$ cat src/rtl/wb_pkg.sv
// Shared Wishbone definitions: bus-width macros, arbiter state encoding,
// default stall timeout and the round-robin pick helper.
`ifndef WB_PKG_SV
`define WB_PKG_SV

`define WB_DAT_W 32
`define WB_SEL_W 4

package wb_pkg;

   typedef enum logic [1:0] {
      ST_IDLE = 2'd0,
      ST_OWN0 = 2'd1,
      ST_OWN1 = 2'd2
   } arb_state_e;

   localparam int unsigned WB_TIMEOUT_DEFAULT = 32'd255;

   // A sole requester always wins; on a tie the master not served last wins.
   function automatic arb_state_e arb_pick(input logic cyc0, input logic cyc1,
                                           input logic last_grant);
      arb_state_e pick;
      if (cyc0 && cyc1) begin
         pick = last_grant ? ST_OWN0 : ST_OWN1;
      end else if (cyc0) begin
         pick = ST_OWN0;
      end else if (cyc1) begin
         pick = ST_OWN1;
      end else begin
         pick = ST_IDLE;
      end
      return pick;
   endfunction

endpackage

`endif

$ cat src/rtl/wb_arbiter2.sv
// Two-master, one-slave Wishbone arbiter with round-robin tie break and bus lock.
// Define WB_ARBITER2_TIMEOUT_EN to add a stall watchdog that errors a hung slave.
module wb_arbiter2
   import wb_pkg::*;
#(
   parameter int unsigned ADDR_WIDTH = 32'd32,
   parameter int unsigned TIMEOUT    = WB_TIMEOUT_DEFAULT
) (
   input  logic                  sys_clk,
   input  logic                  sys_rst,
   input  logic                  m0_cyc,
   input  logic                  m0_stb,
   input  logic                  m0_we,
   input  logic [3:0]            m0_sel,
   input  logic [ADDR_WIDTH-1:0] m0_adr,
   input  logic [31:0]           m0_mosi,
   output logic [31:0]           m0_miso,
   output logic                  m0_ack,
   output logic                  m0_err,
   input  logic                  m1_cyc,
   input  logic                  m1_stb,
   input  logic                  m1_we,
   input  logic [3:0]            m1_sel,
   input  logic [ADDR_WIDTH-1:0] m1_adr,
   input  logic [31:0]           m1_mosi,
   output logic [31:0]           m1_miso,
   output logic                  m1_ack,
   output logic                  m1_err,
   output logic                  s_cyc,
   output logic                  s_stb,
   output logic                  s_we,
   output logic [3:0]            s_sel,
   output logic [ADDR_WIDTH-1:0] s_adr,
   output logic [31:0]           s_mosi,
   input  logic [31:0]           s_miso,
   input  logic                  s_ack,
   input  logic                  s_err
);

   arb_state_e state_r;
   logic       last_grant_r;
   arb_state_e pick_s;
   logic       timeout_s;

   if (TIMEOUT < 32'd1 || TIMEOUT > 32'd65535) begin : g_timeout_range
      $error("wb_arbiter2: TIMEOUT must lie in 1..65535");
   end

   assign pick_s = arb_pick(m0_cyc, m1_cyc, last_grant_r);

   // Ownership FSM: every handover passes through IDLE so the slave sees an idle cycle.
   always_ff @(posedge sys_clk or negedge sys_rst) begin
      if (!sys_rst) begin
         state_r      <= ST_IDLE;
         last_grant_r <= 1'b1;
      end else begin
         case (state_r)
            ST_IDLE: begin
               state_r <= pick_s;
               if (pick_s == ST_OWN0) begin
                  last_grant_r <= 1'b0;
               end else if (pick_s == ST_OWN1) begin
                  last_grant_r <= 1'b1;
               end else begin
                  last_grant_r <= last_grant_r;
               end
            end
            ST_OWN0: state_r <= (!m0_cyc || timeout_s) ? ST_IDLE : ST_OWN0;
            ST_OWN1: state_r <= (!m1_cyc || timeout_s) ? ST_IDLE : ST_OWN1;
            default: state_r <= ST_IDLE;
         endcase
      end
   end

`ifdef WB_ARBITER2_TIMEOUT_EN
   localparam logic [15:0] TIMEOUT_C = 16'(TIMEOUT);

   logic [15:0] to_cnt_r;
   logic        stall_s;

   // Stall is judged from the owner's own inputs so the watchdog never feeds back through the mux.
   assign stall_s = ((state_r == ST_OWN0) && m0_cyc && m0_stb && !s_ack && !s_err) ||
                    ((state_r == ST_OWN1) && m1_cyc && m1_stb && !s_ack && !s_err);
   assign timeout_s = stall_s && (to_cnt_r == TIMEOUT_C);

   // Counts consecutive stalled cycles of the current owner.
   always_ff @(posedge sys_clk or negedge sys_rst) begin
      if (!sys_rst) begin
         to_cnt_r <= 16'd0;
      end else if ((state_r == ST_IDLE) || !stall_s || timeout_s) begin
         to_cnt_r <= 16'd0;
      end else begin
         to_cnt_r <= to_cnt_r + 16'd1;
      end
   end
`else
   assign timeout_s = 1'b0;
`endif

   // Inline slave mux: the owner drives the slave and alone sees its responses.
   always_comb begin
      s_cyc   = 1'b0;
      s_stb   = 1'b0;
      s_we    = 1'b0;
      s_sel   = 4'd0;
      s_adr   = {ADDR_WIDTH{1'b0}};
      s_mosi  = 32'd0;
      m0_miso = 32'd0;
      m0_ack  = 1'b0;
      m0_err  = 1'b0;
      m1_miso = 32'd0;
      m1_ack  = 1'b0;
      m1_err  = 1'b0;
      case (state_r)
         ST_OWN0: begin
            s_cyc   = m0_cyc;
            s_stb   = m0_stb;
            s_we    = m0_we;
            s_sel   = m0_sel;
            s_adr   = m0_adr;
            s_mosi  = m0_mosi;
            m0_miso = s_miso;
            m0_ack  = s_ack;
            m0_err  = s_err | timeout_s;
         end
         ST_OWN1: begin
            s_cyc   = m1_cyc;
            s_stb   = m1_stb;
            s_we    = m1_we;
            s_sel   = m1_sel;
            s_adr   = m1_adr;
            s_mosi  = m1_mosi;
            m1_miso = s_miso;
            m1_ack  = s_ack;
            m1_err  = s_err | timeout_s;
         end
         default: begin
            s_cyc = 1'b0;
         end
      endcase
   end

endmodule

$ cat config.mk
export PLATFORM = ihp-sg13g2
export DESIGN_NAME = wb_arbiter2
export DESIGN_NICKNAME = d
export VERILOG_FILES = /design/src/rtl/wb_pkg.sv /design/src/rtl/wb_arbiter2.sv
export SDC_FILE = /design/constraint.sdc
export NUM_CORES = 1
export LEC_CHECK = 0
export BUFFER_PORTS_ARGS = -buffer_cell sg13g2_buf_2
export CAP_MARGIN = 15
export CORE_AREA = 20 20 115 128
export DETAILED_ROUTE_END_ITERATION = 10
export DIE_AREA = 0 0 135 148
export PLACE_DENSITY_LB_ADDON = 0.12
export SLEW_MARGIN = 10
export SYNTH_ARGS = -nofsm -noshare
export SYNTH_HDL_FRONTEND = slang
export SYNTH_SLANG_ARGS = --single-unit
export TNS_END_PERCENT = 50
$ cat constraint.sdc
create_clock -name sys_clk -period 0.8 [get_ports sys_clk]
set_clock_uncertainty 0.2 [all_clocks]
set_input_delay 0.08 -clock sys_clk [delete_from_list [all_inputs] [get_ports sys_clk]]
set_output_delay 0.08 -clock sys_clk [all_outputs]
set_load 0.02 [all_outputs]
After elaboration in Yosys (flattened, before gate mapping)
Index checks and enable logic that the tools add are counted.
{"block": "totals", "ramBits": 0, "latchBits": 0, "n_memories": 0, "romBits": 0, "wordCells": 30, "regBits": 3}
{"block": "classes", "magnitude_cmp": 0, "n_addsub": 0, "n_div": 0, "n_eq_ne": 4, "shifts": 0, "n_mul": 0, "bitwise": 0, "reduce_logical": 4, "mux": 20}
{"operator": "case mux 32 bit (2 select lines)", "count": 2}
{"operator": "2-to-1 mux 32 bit", "count": 2}
{"operator": "2-to-1 mux 2 bit", "count": 4}
{"operator": "case mux 4 bit (2 select lines)", "count": 1}
{"operator": "2-to-1 mux 1 bit", "count": 7}
{"operator": "case mux 1 bit (2 select lines)", "count": 3}
{"operator": "case mux 2 bit (3 select lines)", "count": 1}
{"operator": "== test 2 x 1 -> 1 bit (second input constant)", "count": 2}
{"operator": "== test 2 bit (second input constant)", "count": 2}
{"operator": "logical NOT 2 bit", "count": 1}
{"operator": "AND reduction 2 bit", "count": 1}
{"operator": "nonzero test 2 bit", "count": 1}
{"operator": "logical AND 1 bit", "count": 1}

Logic depth before layout (Yosys ltp)
Gate-level depths: netlist of run 1.
{"block": "logic_depth", "word_depth": 6, "mapped_depth": 6, "depth_no_buf": 3}

Worst setup path before layout of run 1
Ideal clock, no wire load.
{"block": "synth_timing", "path_kind": "register to output", "start": "reg state_r[0]", "end": "out s_adr[18]", "stages_incl_launch_ff": 7, "arrival_ns": 0.703, "slack_ns": -0.183, "n_path_buf": 3, "path_cell_list": "dfrbpq_1 > nor2b_2 > buf_8 > buf_16 > buf_8 > a22oi_1 > inv_1"}
{"block": "synth_between", "elab_chain_cells": 2}
{"item": "from (decl)", "line_no": "wb_arbiter2.sv:40", "source": "arb_state_e state_r;"}
{"item": "from (signal assigned)", "line_no": "wb_arbiter2.sv:59", "source": "state_r <= pick_s;"}
{"item": "from (signal assigned)", "line_no": "wb_arbiter2.sv:68", "source": "ST_OWN0: state_r <= (!m0_cyc || timeout_s) ? ST_IDLE : ST_OWN0;"}
{"item": "from (signal assigned)", "line_no": "wb_arbiter2.sv:69", "source": "ST_OWN1: state_r <= (!m1_cyc || timeout_s) ? ST_IDLE : ST_OWN1;"}
{"item": "== test 2 bit or == test 2 x 1 -> 1 bit (tied branches)", "line_no": "wb_arbiter2.sv:114", "source": "case (state_r)"}
{"item": "case mux 32 bit (2 select lines) *", "line_no": "wb_arbiter2.sv:114"}
{"item": "to (decl)", "line_no": "wb_arbiter2.sv:33", "source": "output logic [ADDR_WIDTH-1:0] s_adr,"}
Mark *: on every way between the ends. The rest lies on a longest branch, timed or not.

Final worst setup path of run 1
{"block": "layout_timing", "start": "reg state_r[0]", "end": "out s_adr[17]"}
Same word-level chain as after synthesis.

==> impl_metrics.py, run 1 <==
metrics = {
    "cts": {
        "clk_pin_slew_ns": 0.03,
        "numCtsBuffers": 3,
        "htree_levels": 1,
        "root_buffer": "buf_4",
        "clock_path_buffers": 2,
        "cts.hold.buffers_added": 1,
        "cts_tree": "built",
        "clock_sinks": 3,
        "clock_latency_ns": 0.16,
    },
    "detailed_routing": {
        "first_iter_violations": 416,
        "drc_errors": 0,
        "wl_metal4_um": 2220,
        "via_count": 3525,
        "antenna_left": 0,
        "highest_layer": "Metal5",
        "dr.pass1.iters": 5,
        "metal3_length_um": 8960,
        "routed_via_density": 5.86,
        "wl_per_cell_um": 38.9,
        "wirelength_um": 23400,
        "wl_metal2_um": 12200,
    },
    "synthesis": {
        "synth_compound_area_share_pct": 31.3,
        "syn_nets": 427,
        "yosysUniqueCellTypes": 14,
        "yosys_area_sq_mm": 0.00252,
        "synth_commonest_cells": "inv_1 (72), a22oi_1 (71), and2_1 (69)",
        "synthCells": 249,
        "synth_area_leaders": "a22oi_1 (31%), and2_1 (25%), inv_1 (16%), buf_8 (12%), dfrbpq_1 (5.8%)",
        "yosys.area.top_type_share_pct": 30.6,
        "muxShareOfSynthArea_pct": 0,
        "syn_area_per_cell_sq_um": 10.1,
        "ys.flop_type": "dfrbpq_1",
        "ys_seq_elements": 3,
        "synth_xor_xnor_area_share_pct": 0,
        "synth.largest_area_cell": "a22oi_1",
        "synth_most_common_cell": "inv_1",
        "synth_warnings": 1,
        "synth-simple-area-share_pct": 28.0,
        "seq_area_frac_synth_pct": 5.84,
        "syn_area_sq_mm": 0.00252,
        "synth_comb_area_leader": "buffers and inverters",
    },
    "finish": {
        "fin_nets": 781,
        "antenna_cells": 0,
        "drive_above_1_share_pct": 82.6,
        "area_growth_pct": 243,
        "nFillCells": 268,
    },
    "global_route": {
        "track_usage_pct": 14.0,
        "overflow": 0,
        "antenna_found_initial": 0,
        "grt_pass1_vias": 3188,
        "grt_max_degree": 9,
        "grt_pass1_wl_um": 29200,
    },
    "timing": {
        "setup_ws_ns": -0.493,
        "drv_slew": 0,
        "hold_viol": 3,
        "drv_fanout": 0,
        "fin_crit_ns": 1.29,
        "max_slew_margin_pct": 93.3,
        "whs_ns": -0.103,
        "fmax_ghz": 0.774,
        "fin_crit_sh_pct": 162,
        "tightest_slew_ns": 0.168,
        "setup_viol": 142,
        "rsz0062_at_grt": "yes",
    },
    "die": {
        "coreArea_sq_mm": 0.00965,
        "io_pins": 317,
        "die_h_um": 148,
        "dieArea_sq_mm": 0.0200,
        "start_util_pct": 26.1,
        "nWellTaps": 0,
        "rows": 27,
        "dieWidth_um": 135,
    },
    "critical_path": {
        "cp-end-kind": "primary output",
        "required_ns": 0.52,
        "cp.arrival_ns": 1.01,
        "crit_fanout": 7,
        "crit_type": "flop to primary output",
        "start_kind": "flop",
    },
    "power": {
        "power_density_mw_per_mm2": 739,
        "vdd_drop_max_mv": 8.80,
        "power_frac_clock_pct": 3.1,
        "power.total_mw": 6.38,
        "pwr-share-comb_pct": 92.5,
        "internal_power_mw": 3.96,
        "leakagePower_nw": 245,
        "switching_share_pct": 37.9,
        "power.net_switching_mw": 2.42,
        "p_seq_share_pct": 4.4,
    },
    "placement": {
        "hpwl_um": 15200,
        "gp_congestion": 0.674,
        "preCtsSetupSlack_ns": -0.536,
        "io_buffers": 316,
    },
    "job": {
        "drv_cap": 0,
    },
    "outcome": {
        "status": "finished with violations",
        "violations": "hold timing, setup timing",
    },
    "worst_hold_path": {
        "hold_class": "input pin to flop",
    },
}
-- path summary, 6_finish.rpt --
path | cells after the start | from | endpoint | slack (ns)
max | 8 | state_r[0]$_DFF_PN0_ | s_adr[17] | -0.49
min | 3 | m1_cyc | state_r[1]$_DFF_PN0_ | -0.10
max reg2reg | 5 | state_r[1]$_DFF_PN0_ | last_grant_r$_DFFE_PN1P_ | -0.10
min reg2reg | 2 | last_grant_r$_DFFE_PN1P_ | state_r[1]$_DFF_PN0_ | 0.13
max in group asynchronous | 2 | sys_rst | state_r[0]$_DFF_PN0_ | 0.09
min in group asynchronous | 2 | sys_rst | state_r[1]$_DFF_PN0_ | 0.29
-- stage by stage --
step                      std cells  setup TNS [ns]  util, %  area, sq um  hold WS [ns]
after global routing            602          -64.42     89.5         8640       -0.0934
after detailed placement        592          -49.34     59.6         5750        0.0556
after CTS                       600          -55.91     82.4         7960        -0.106
after global placement          590          -34.44     59.4         5740        0.0563
after floorplan                 249          -18.18        -         2790       -0.0230
final                           602          -58.98     89.5         8640        -0.103
-- sequential cells by signal, indices dropped and copies added (netlist names) --
name          count
state_r           2
last_grant_r      1
-- area by class of cell --
type / instances / area, sq um / share of cell area [%]
repair buffers: 373 / 6320 / 73.2
multi-input cells: 150 / 1620 / 18.8
inverters: 72 / 497 / 5.75
flip-flops and latches: 3 / 151 / 1.74
clock buffers: 3 / 43.5 / 0.504
clock inverters: 1 / 5.44 / 0.0630
-- layer usage --
metal   GRT usage [%]  vias to the layer above
Metal5              0                        -
Metal4           1.08                        8
Metal3           18.8                      307
Metal2           38.8                     1696
Metal1              -                     1514
-- layout by cell type, fill, tap and decap left out, drive strengths merged --
| cell type | instances |
|---|---|
| nor2b | 4 |
| a21oi | 2 |
| inv | 73 |
| and2 | 69 |
| nor3 | 1 |
| dfrbpq | 3 |
| nand2b | 2 |
| dlygate4sd3 | 1 |
| buf | 375 |
| a22oi | 71 |
| nand2 | 1 |
-- kinds of logic after synthesis --
kind of cell / count (synthesis)
buf+inv: 96
simple gates: 77
compound gates: 73
flops: 3
-- power by group through the flow --
stage | Combinational (mW) | Clock, mW | Sequential [mW]
after CTS | 5.01 | 0.196 | 0.281
after floorplan | 1.99 | 0 | 0.283
after global placement | 3.26 | 0 | 0.283
after detailed placement | 3.30 | 0 | 0.283
after global routing | 6.10 | 0.212 | 0.287
final | 5.91 | 0.195 | 0.283
-- timing repair --
item / 4_1_cts / 5_1_grt
pin swaps: 59 / 48
setup endpoints to repair: 141 / 142
hold endpoints to repair: 6 / 3
setup buffers: 3 / 2
gates resized for setup: 170 / 49
-- critical path, cell delays in order, from the launching register on --
cell and delay (ns):
dfrbpq_2 0.19, buf_1 0.07, nor2b_2 0.04, buf_8 0.09
buf_16 0.08, buf_16 0.07, a22oi_1 0.14, inv_2 0.08
buf_8 0.09
Note: power is estimated with default switching activity, not from simulation.
==> inputs of run 2 (changes only) <==
- PLACE_DENSITY: unset -> 0.77
- PLACE_DENSITY_LB_ADDON: 0.12 -> unset
==> run 2 against run 1 <==
Net effect:
- the run still ends with hold timing, setup timing unresolved
- total power down 0.45%
- non-clock buffer count up 6
- worst setup slack better by 0.0020 ns
- first-iteration DRC count down 18%
- sequential power about the same
- combinational power about the same
- worst hold slack better by 0.077 ns
- cell count up 1.0%
- clock power down 4%
- global-route usage down 0.25 points
- highest routed layer unchanged
==> impl_metrics.py, run 2 (synthesis results as in run 1) <==
metrics = {
    "detailed_routing": {
        "antenna_left": 0,
        "first_iter_violations": 341,
        "drc_errors": 0,
        "routed_via_density": 5.81,
        "dr.pass1.iters": 4,
        "wl_per_cell_um": 39.7,
        "wirelength_um": 24100,
        "via_count": 3531,
    },
    "finish": {
        "antenna_cells": 0,
        "fin_util_pct": 89.2,
        "fin_nets": 787,
        "layout_commonest_cell": "buf_2",
        "final_cell_mix": "buf_2 (195), buf_8 (156), a22oi_1 (71), and2_2 (68), inv_2 (58)",
        "top_regs": "state_r: 2 flops, last_grant_r: 1 flops",
        "top_register": "state_r",
        "drive_above_1_share_pct": 82.9,
        "largest_reg_flops": 2,
        "area_growth_pct": 242,
    },
    "global_route": {
        "overflow": 0,
        "grt_pass1_wl_um": 29000,
        "antenna_found_initial": 0,
        "track_usage_pct": 13.8,
        "grt_pass1_vias": 3211,
        "grt_max_degree": 9,
    },
    "critical_path": {
        "crit_fanout": 8,
        "crit_path_frequent_cell": "buf_8",
        "rr_worst_depth": 5,
        "path_cells": "nor2b_2 > buf_8 > buf_16 > buf_8 > a22oi_1 > inv_2 > buf_8",
        "cp-end-kind": "primary output",
        "crit_type": "flop to primary output",
        "start_kind": "flop",
        "required_ns": 0.52,
        "cp_slowest_cell": "dfrbpq_2",
        "cpPeakStageDelay_ns": 0.19,
        "cp.arrival_ns": 1.01,
    },
    "worst_hold_path": {
        "hold_class": "input pin to flop",
        "hold-path-cell-count": 4,
    },
    "cts": {
        "clock_path_buffers": 2,
        "clock_sinks": 3,
        "clk_pin_slew_ns": 0.03,
        "cts.hold.buffers_added": 1,
        "cts_tree": "built",
        "clock_latency_ns": 0.15,
        "root_buffer": "buf_4",
        "htree_levels": 1,
        "numCtsBuffers": 3,
    },
    "outcome": {
        "violations": "hold timing, setup timing",
        "status": "finished with violations",
    },
    "placement": {
        "hpwl_um": 15400,
        "preCtsSetupSlack_ns": -0.339,
        "io_buffers": 316,
        "gp_congestion": 0.661,
    },
    "die": {
        "io_pins": 317,
        "dieWidth_um": 135,
        "dieArea_sq_mm": 0.0200,
        "start_util_pct": 26.1,
        "rows": 27,
        "die_h_um": 148,
        "nWellTaps": 0,
        "coreArea_sq_mm": 0.00965,
    },
    "timing": {
        "tightest_slew_ns": 0.157,
        "whs_ns": -0.0260,
        "max_slew_margin_pct": 93.7,
        "fin_crit_ns": 1.29,
        "finalSetupTns_ns": -59.87,
        "fmax_ghz": 0.775,
        "fin_crit_sh_pct": 161,
        "drv_slew": 0,
        "hold_viol": 3,
        "drv_fanout": 0,
        "setup_viol": 142,
        "rsz0062_at_grt": "yes",
        "setup_ws_ns": -0.491,
    },
    "power": {
        "leakagePower_nw": 249,
        "vdd_drop_max_mv": 16.3,
        "power_density_mw_per_mm2": 738,
    },
    "job": {
        "drv_cap": 0,
    },
}
## run 2: changes by cell type in the layout (fill, tap and decap cells not counted), sizes merged
cell and change:
buf +6
## run 2: critical path, delay by kind of cell (launching register included)
family                 cells  cell delay (ns)
AND/OR/NAND/NOR            1             0.15
AO/OA/AOI/OAI              1             0.11
flip-flops                 1             0.19
buffers and inverters      5             0.41
## run 2: area by class of cell
| type | count | area (sq um) |
|---|---|---|
| inverter | 72 | 497 |
| multi-input combinational | 150 | 1630 |
| clock inverter | 1 | 5.44 |
| clock buffer | 3 | 43.5 |
| fill | 256 | 1050 |
| timing repair buffer | 379 | 6280 |
| sequential | 3 | 151 |
## run 2: routing by layer
layer	global-route usage [%]	vias to the layer above	wire length [um]
Metal1	-	1526	-
Metal5	0	-	3
Metal2	36.2	1715	12200
Metal4	1.45	4	2220
Metal3	19.6	286	9700
## run 2: stage by stage
stage | area (sq um) | cells | power (mW)
finish | 8610 | 608 | 6.36
global route | 8610 | 608 | 6.55
CTS | 7690 | 604 | 5.29
detailed placement | 5720 | 587 | 3.56
global placement | 5720 | 587 | 3.49
floorplan | 2790 | 249 | 2.28
## run 2: where the power goes
part           switching, mW  total [mW]  internal [mW]
Combinational           2.38        5.88           3.51
Sequential            0.0173       0.282          0.265
Clock                 0.0487       0.188          0.140
Total                   2.44        6.36           3.91
## run 2: final timing paths
path	slack (ns)	startpoint	end
worst max-delay path	-0.49	state_r[0]$_DFF_PN0_	s_adr[28]
worst min register to register	0.14	last_grant_r$_DFFE_PN1P_	state_r[1]$_DFF_PN0_
max in group asynchronous	0.09	sys_rst	state_r[1]$_DFF_PN0_
min in group asynchronous	0.29	sys_rst	state_r[0]$_DFF_PN0_
worst max register to register	-0.10	state_r[1]$_DFF_PN0_	last_grant_r$_DFFE_PN1P_
worst min-delay path	-0.03	m1_cyc	state_r[1]$_DFF_PN0_
## run 2: what timing repair did
action                                 4_1_cts  5_1_grt
endpoints found under the hold margin        6        3
pin swaps                                   68       43
setup endpoints to repair                  142      142
setup buffers                               12        4
gates resized for setup                    144       73
==> inputs of run 3 (changes only) <==
- PLACE_DENSITY: 0.77 -> 0.81
==> run 3 against run 2 <==
Net effect:
- the run still ends with hold timing, setup timing unresolved
- design area is 1.1% higher
- clock power about the same
- sequential share of layout area is essentially flat
- register-to-register slack improved by 0.04 ns
- combinational power rose by 2%
- worst hold slack got worse by 0.068 ns
- die area did not move
- wire length grew 2.0%
- global-route usage rose by 1.0 points
- fmax is 2.0% lower
- first-iteration DRC count is 7.6% higher
- non-clock buffer count is 4 lower
- critical endpoint is now s_adr[12]
- largest power group unchanged
==> impl_metrics.py, run 3 (synthesis results as in run 1) <==
metrics = {
    "placement": {
        "hpwl_um": 15600,
        "dp_cells": 591,
        "io_buffers": 316,
        "gp_congestion": 0.650,
        "dpl-instance-area_sq_mm": 0.00569,
    },
    "outcome": {
        "violations": "hold timing, setup timing",
        "status": "finished with violations",
    },
    "timing": {
        "max_slew_margin_pct": 93.1,
        "drv_slew": 0,
        "tightest_slew_ns": 0.173,
        "hold_viol": 3,
        "fin_crit_sh_pct": 165,
        "whs_ns": -0.0944,
        "setup_ws_ns": -0.516,
        "fmax_ghz": 0.760,
        "setup_viol": 141,
        "drv_fanout": 0,
        "rsz0062_at_grt": "yes",
        "fin_crit_ns": 1.32,
    },
    "die": {
        "io_pins": 317,
        "coreArea_sq_mm": 0.00965,
        "start_util_pct": 26.1,
        "dieWidth_um": 135,
        "rows": 27,
        "die_h_um": 148,
        "dieArea_sq_mm": 0.0200,
        "nWellTaps": 0,
    },
    "critical_path": {
        "cp.arrival_ns": 1.04,
        "crit_fanout": 8,
        "start_kind": "flop",
        "rr_worst_depth": 5,
        "rrSetupSlack_ns": -0.06,
        "cp-end-kind": "primary output",
        "required_ns": 0.52,
        "timing.rr.start": "state_r[1]$_DFF_PN0_",
        "r2r_end": "last_grant_r$_DFFE_PN1P_",
        "crit_type": "flop to primary output",
    },
    "worst_hold_path": {
        "hold_end": "state_r[1]$_DFF_PN0_",
        "hold-path-cell-count": 3,
        "hold_class": "input pin to flop",
        "hp-start": "m1_cyc",
    },
    "finish": {
        "stdcell_area_sq_mm": 0.00870,
        "layout.cells.non_filler": 604,
        "top_regs": "state_r: 2 flops, last_grant_r: 1 flops",
        "drive_above_1_share_pct": 82.8,
        "area_growth_pct": 246,
        "fin_nets": 783,
        "top_register": "state_r",
        "antenna_cells": 0,
        "nFillCells": 251,
        "layout_commonest_cell": "buf_2",
        "final_cell_mix": "buf_2 (188), buf_8 (158), a22oi_1 (71), and2_2 (68), inv_2 (57)",
        "largest_reg_flops": 2,
    },
    "cts": {
        "root_buffer": "buf_4",
        "numCtsBuffers": 3,
        "clock_sinks": 3,
        "cts.hold.buffers_added": 1,
        "clock_latency_ns": 0.15,
        "cts_tree": "built",
        "htree_levels": 1,
        "clock_path_buffers": 2,
        "clk_pin_slew_ns": 0.03,
    },
    "detailed_routing": {
        "dr.pass1.iters": 5,
        "via_count": 3493,
        "antenna_left": 0,
        "drc_errors": 0,
        "first_iter_violations": 367,
        "wl_per_cell_um": 40.8,
        "wirelength_um": 24600,
        "routed_via_density": 5.78,
    },
    "power": {
        "power.total_mw": 6.47,
        "leakagePower_nw": 247,
        "power_density_mw_per_mm2": 744,
        "vdd_drop_max_mv": 8.05,
    },
    "global_route": {
        "antenna_found_initial": 0,
        "track_usage_pct": 14.8,
        "grt_pass1_vias": 3180,
        "overflow": 0,
        "grt_max_degree": 9,
        "grt_pass1_wl_um": 30400,
    },
    "job": {
        "drv_cap": 0,
    },
}
-- run 3: layer usage --
| layer | GRT usage, % | vias up | routed length (um) | part of all wire [%] |
|---|---|---|---|---|
| Metal1 | - | 1520 | - | - |
| Metal3 | 18.7 | 266 | 8930 | 36 |
| Metal4 | 1.71 | 2 | 2390 | 9.7 |
| Metal2 | 41.7 | 1705 | 13300 | 54 |
| Metal5 | 0 | - | 5 | 0.020 |
-- run 3: worst max-delay path by stage --
stage | end | slack (ns) | depth (start not counted) | from
floorplan | s_adr[18] | -0.14 | 6 | state_r[1]$_DFF_PN0_
global placement | m0_miso[18] | -0.32 | 5 | state_r[0]$_DFF_PN0_
detailed placement | s_adr[5] | -0.46 | 7 | state_r[1]$_DFF_PN0_
CTS | s_sel[0] | -0.45 | 7 | state_r[1]$_DFF_PN0_
global route | s_adr[12] | -0.56 | 6 | state_r[1]$_DFF_PN0_
finish | s_adr[12] | -0.52 | 7 | state_r[0]$_DFF_PN0_
-- run 3: critical path, stage by stage, from the launching register on --
cell and delay [ns]:
dfrbpq_2 0.20, nor2b_2 0.16, buf_8 0.11, buf_16 0.08
buf_16 0.07, a22oi_1 0.11, inv_2 0.07, buf_8 0.09
-- run 3: final cells by class --
| cell class | count | area, sq um | area share, % |
|---|---|---|---|
| inverter | 72 | 495 | 5.69 |
| timing repair buffer | 375 | 6380 | 73.3 |
| sequential | 3 | 151 | 1.73 |
| clock buffer | 3 | 43.5 | 0.500 |
| multi-input combinational | 150 | 1630 | 18.7 |
| clock inverter | 1 | 5.44 | 0.0625 |
-- run 3: power by group --
part / switching, mW / internal [mW] / total, mW
sequential: 0.0216 / 0.265 / 0.286
combinational: 2.41 / 3.59 / 6.00
clock: 0.0510 / 0.140 / 0.191
total: 2.48 / 4.00 / 6.47
-- run 3: through the flow --
| step | util [%] | setup WS (ns) | setup TNS (ns) |
|---|---|---|---|
| floorplan | - | -0.137 | -18.18 |
| global placement | 58.8 | -0.323 | -39.44 |
| detailed placement | 59.0 | -0.456 | -46.13 |
| CTS | 86.8 | -0.454 | -58.98 |
| global route | 90.2 | -0.559 | -69.29 |
| finish | 90.2 | -0.516 | -63.22 |
-- run 3: what timing repair did --
item                                   4_1_cts  5_1_grt
gates resized for setup                    205       21
setup buffers                                5        4
pin swaps                                   95       34
setup endpoints to repair                  141      142
endpoints found under the hold margin        6        2
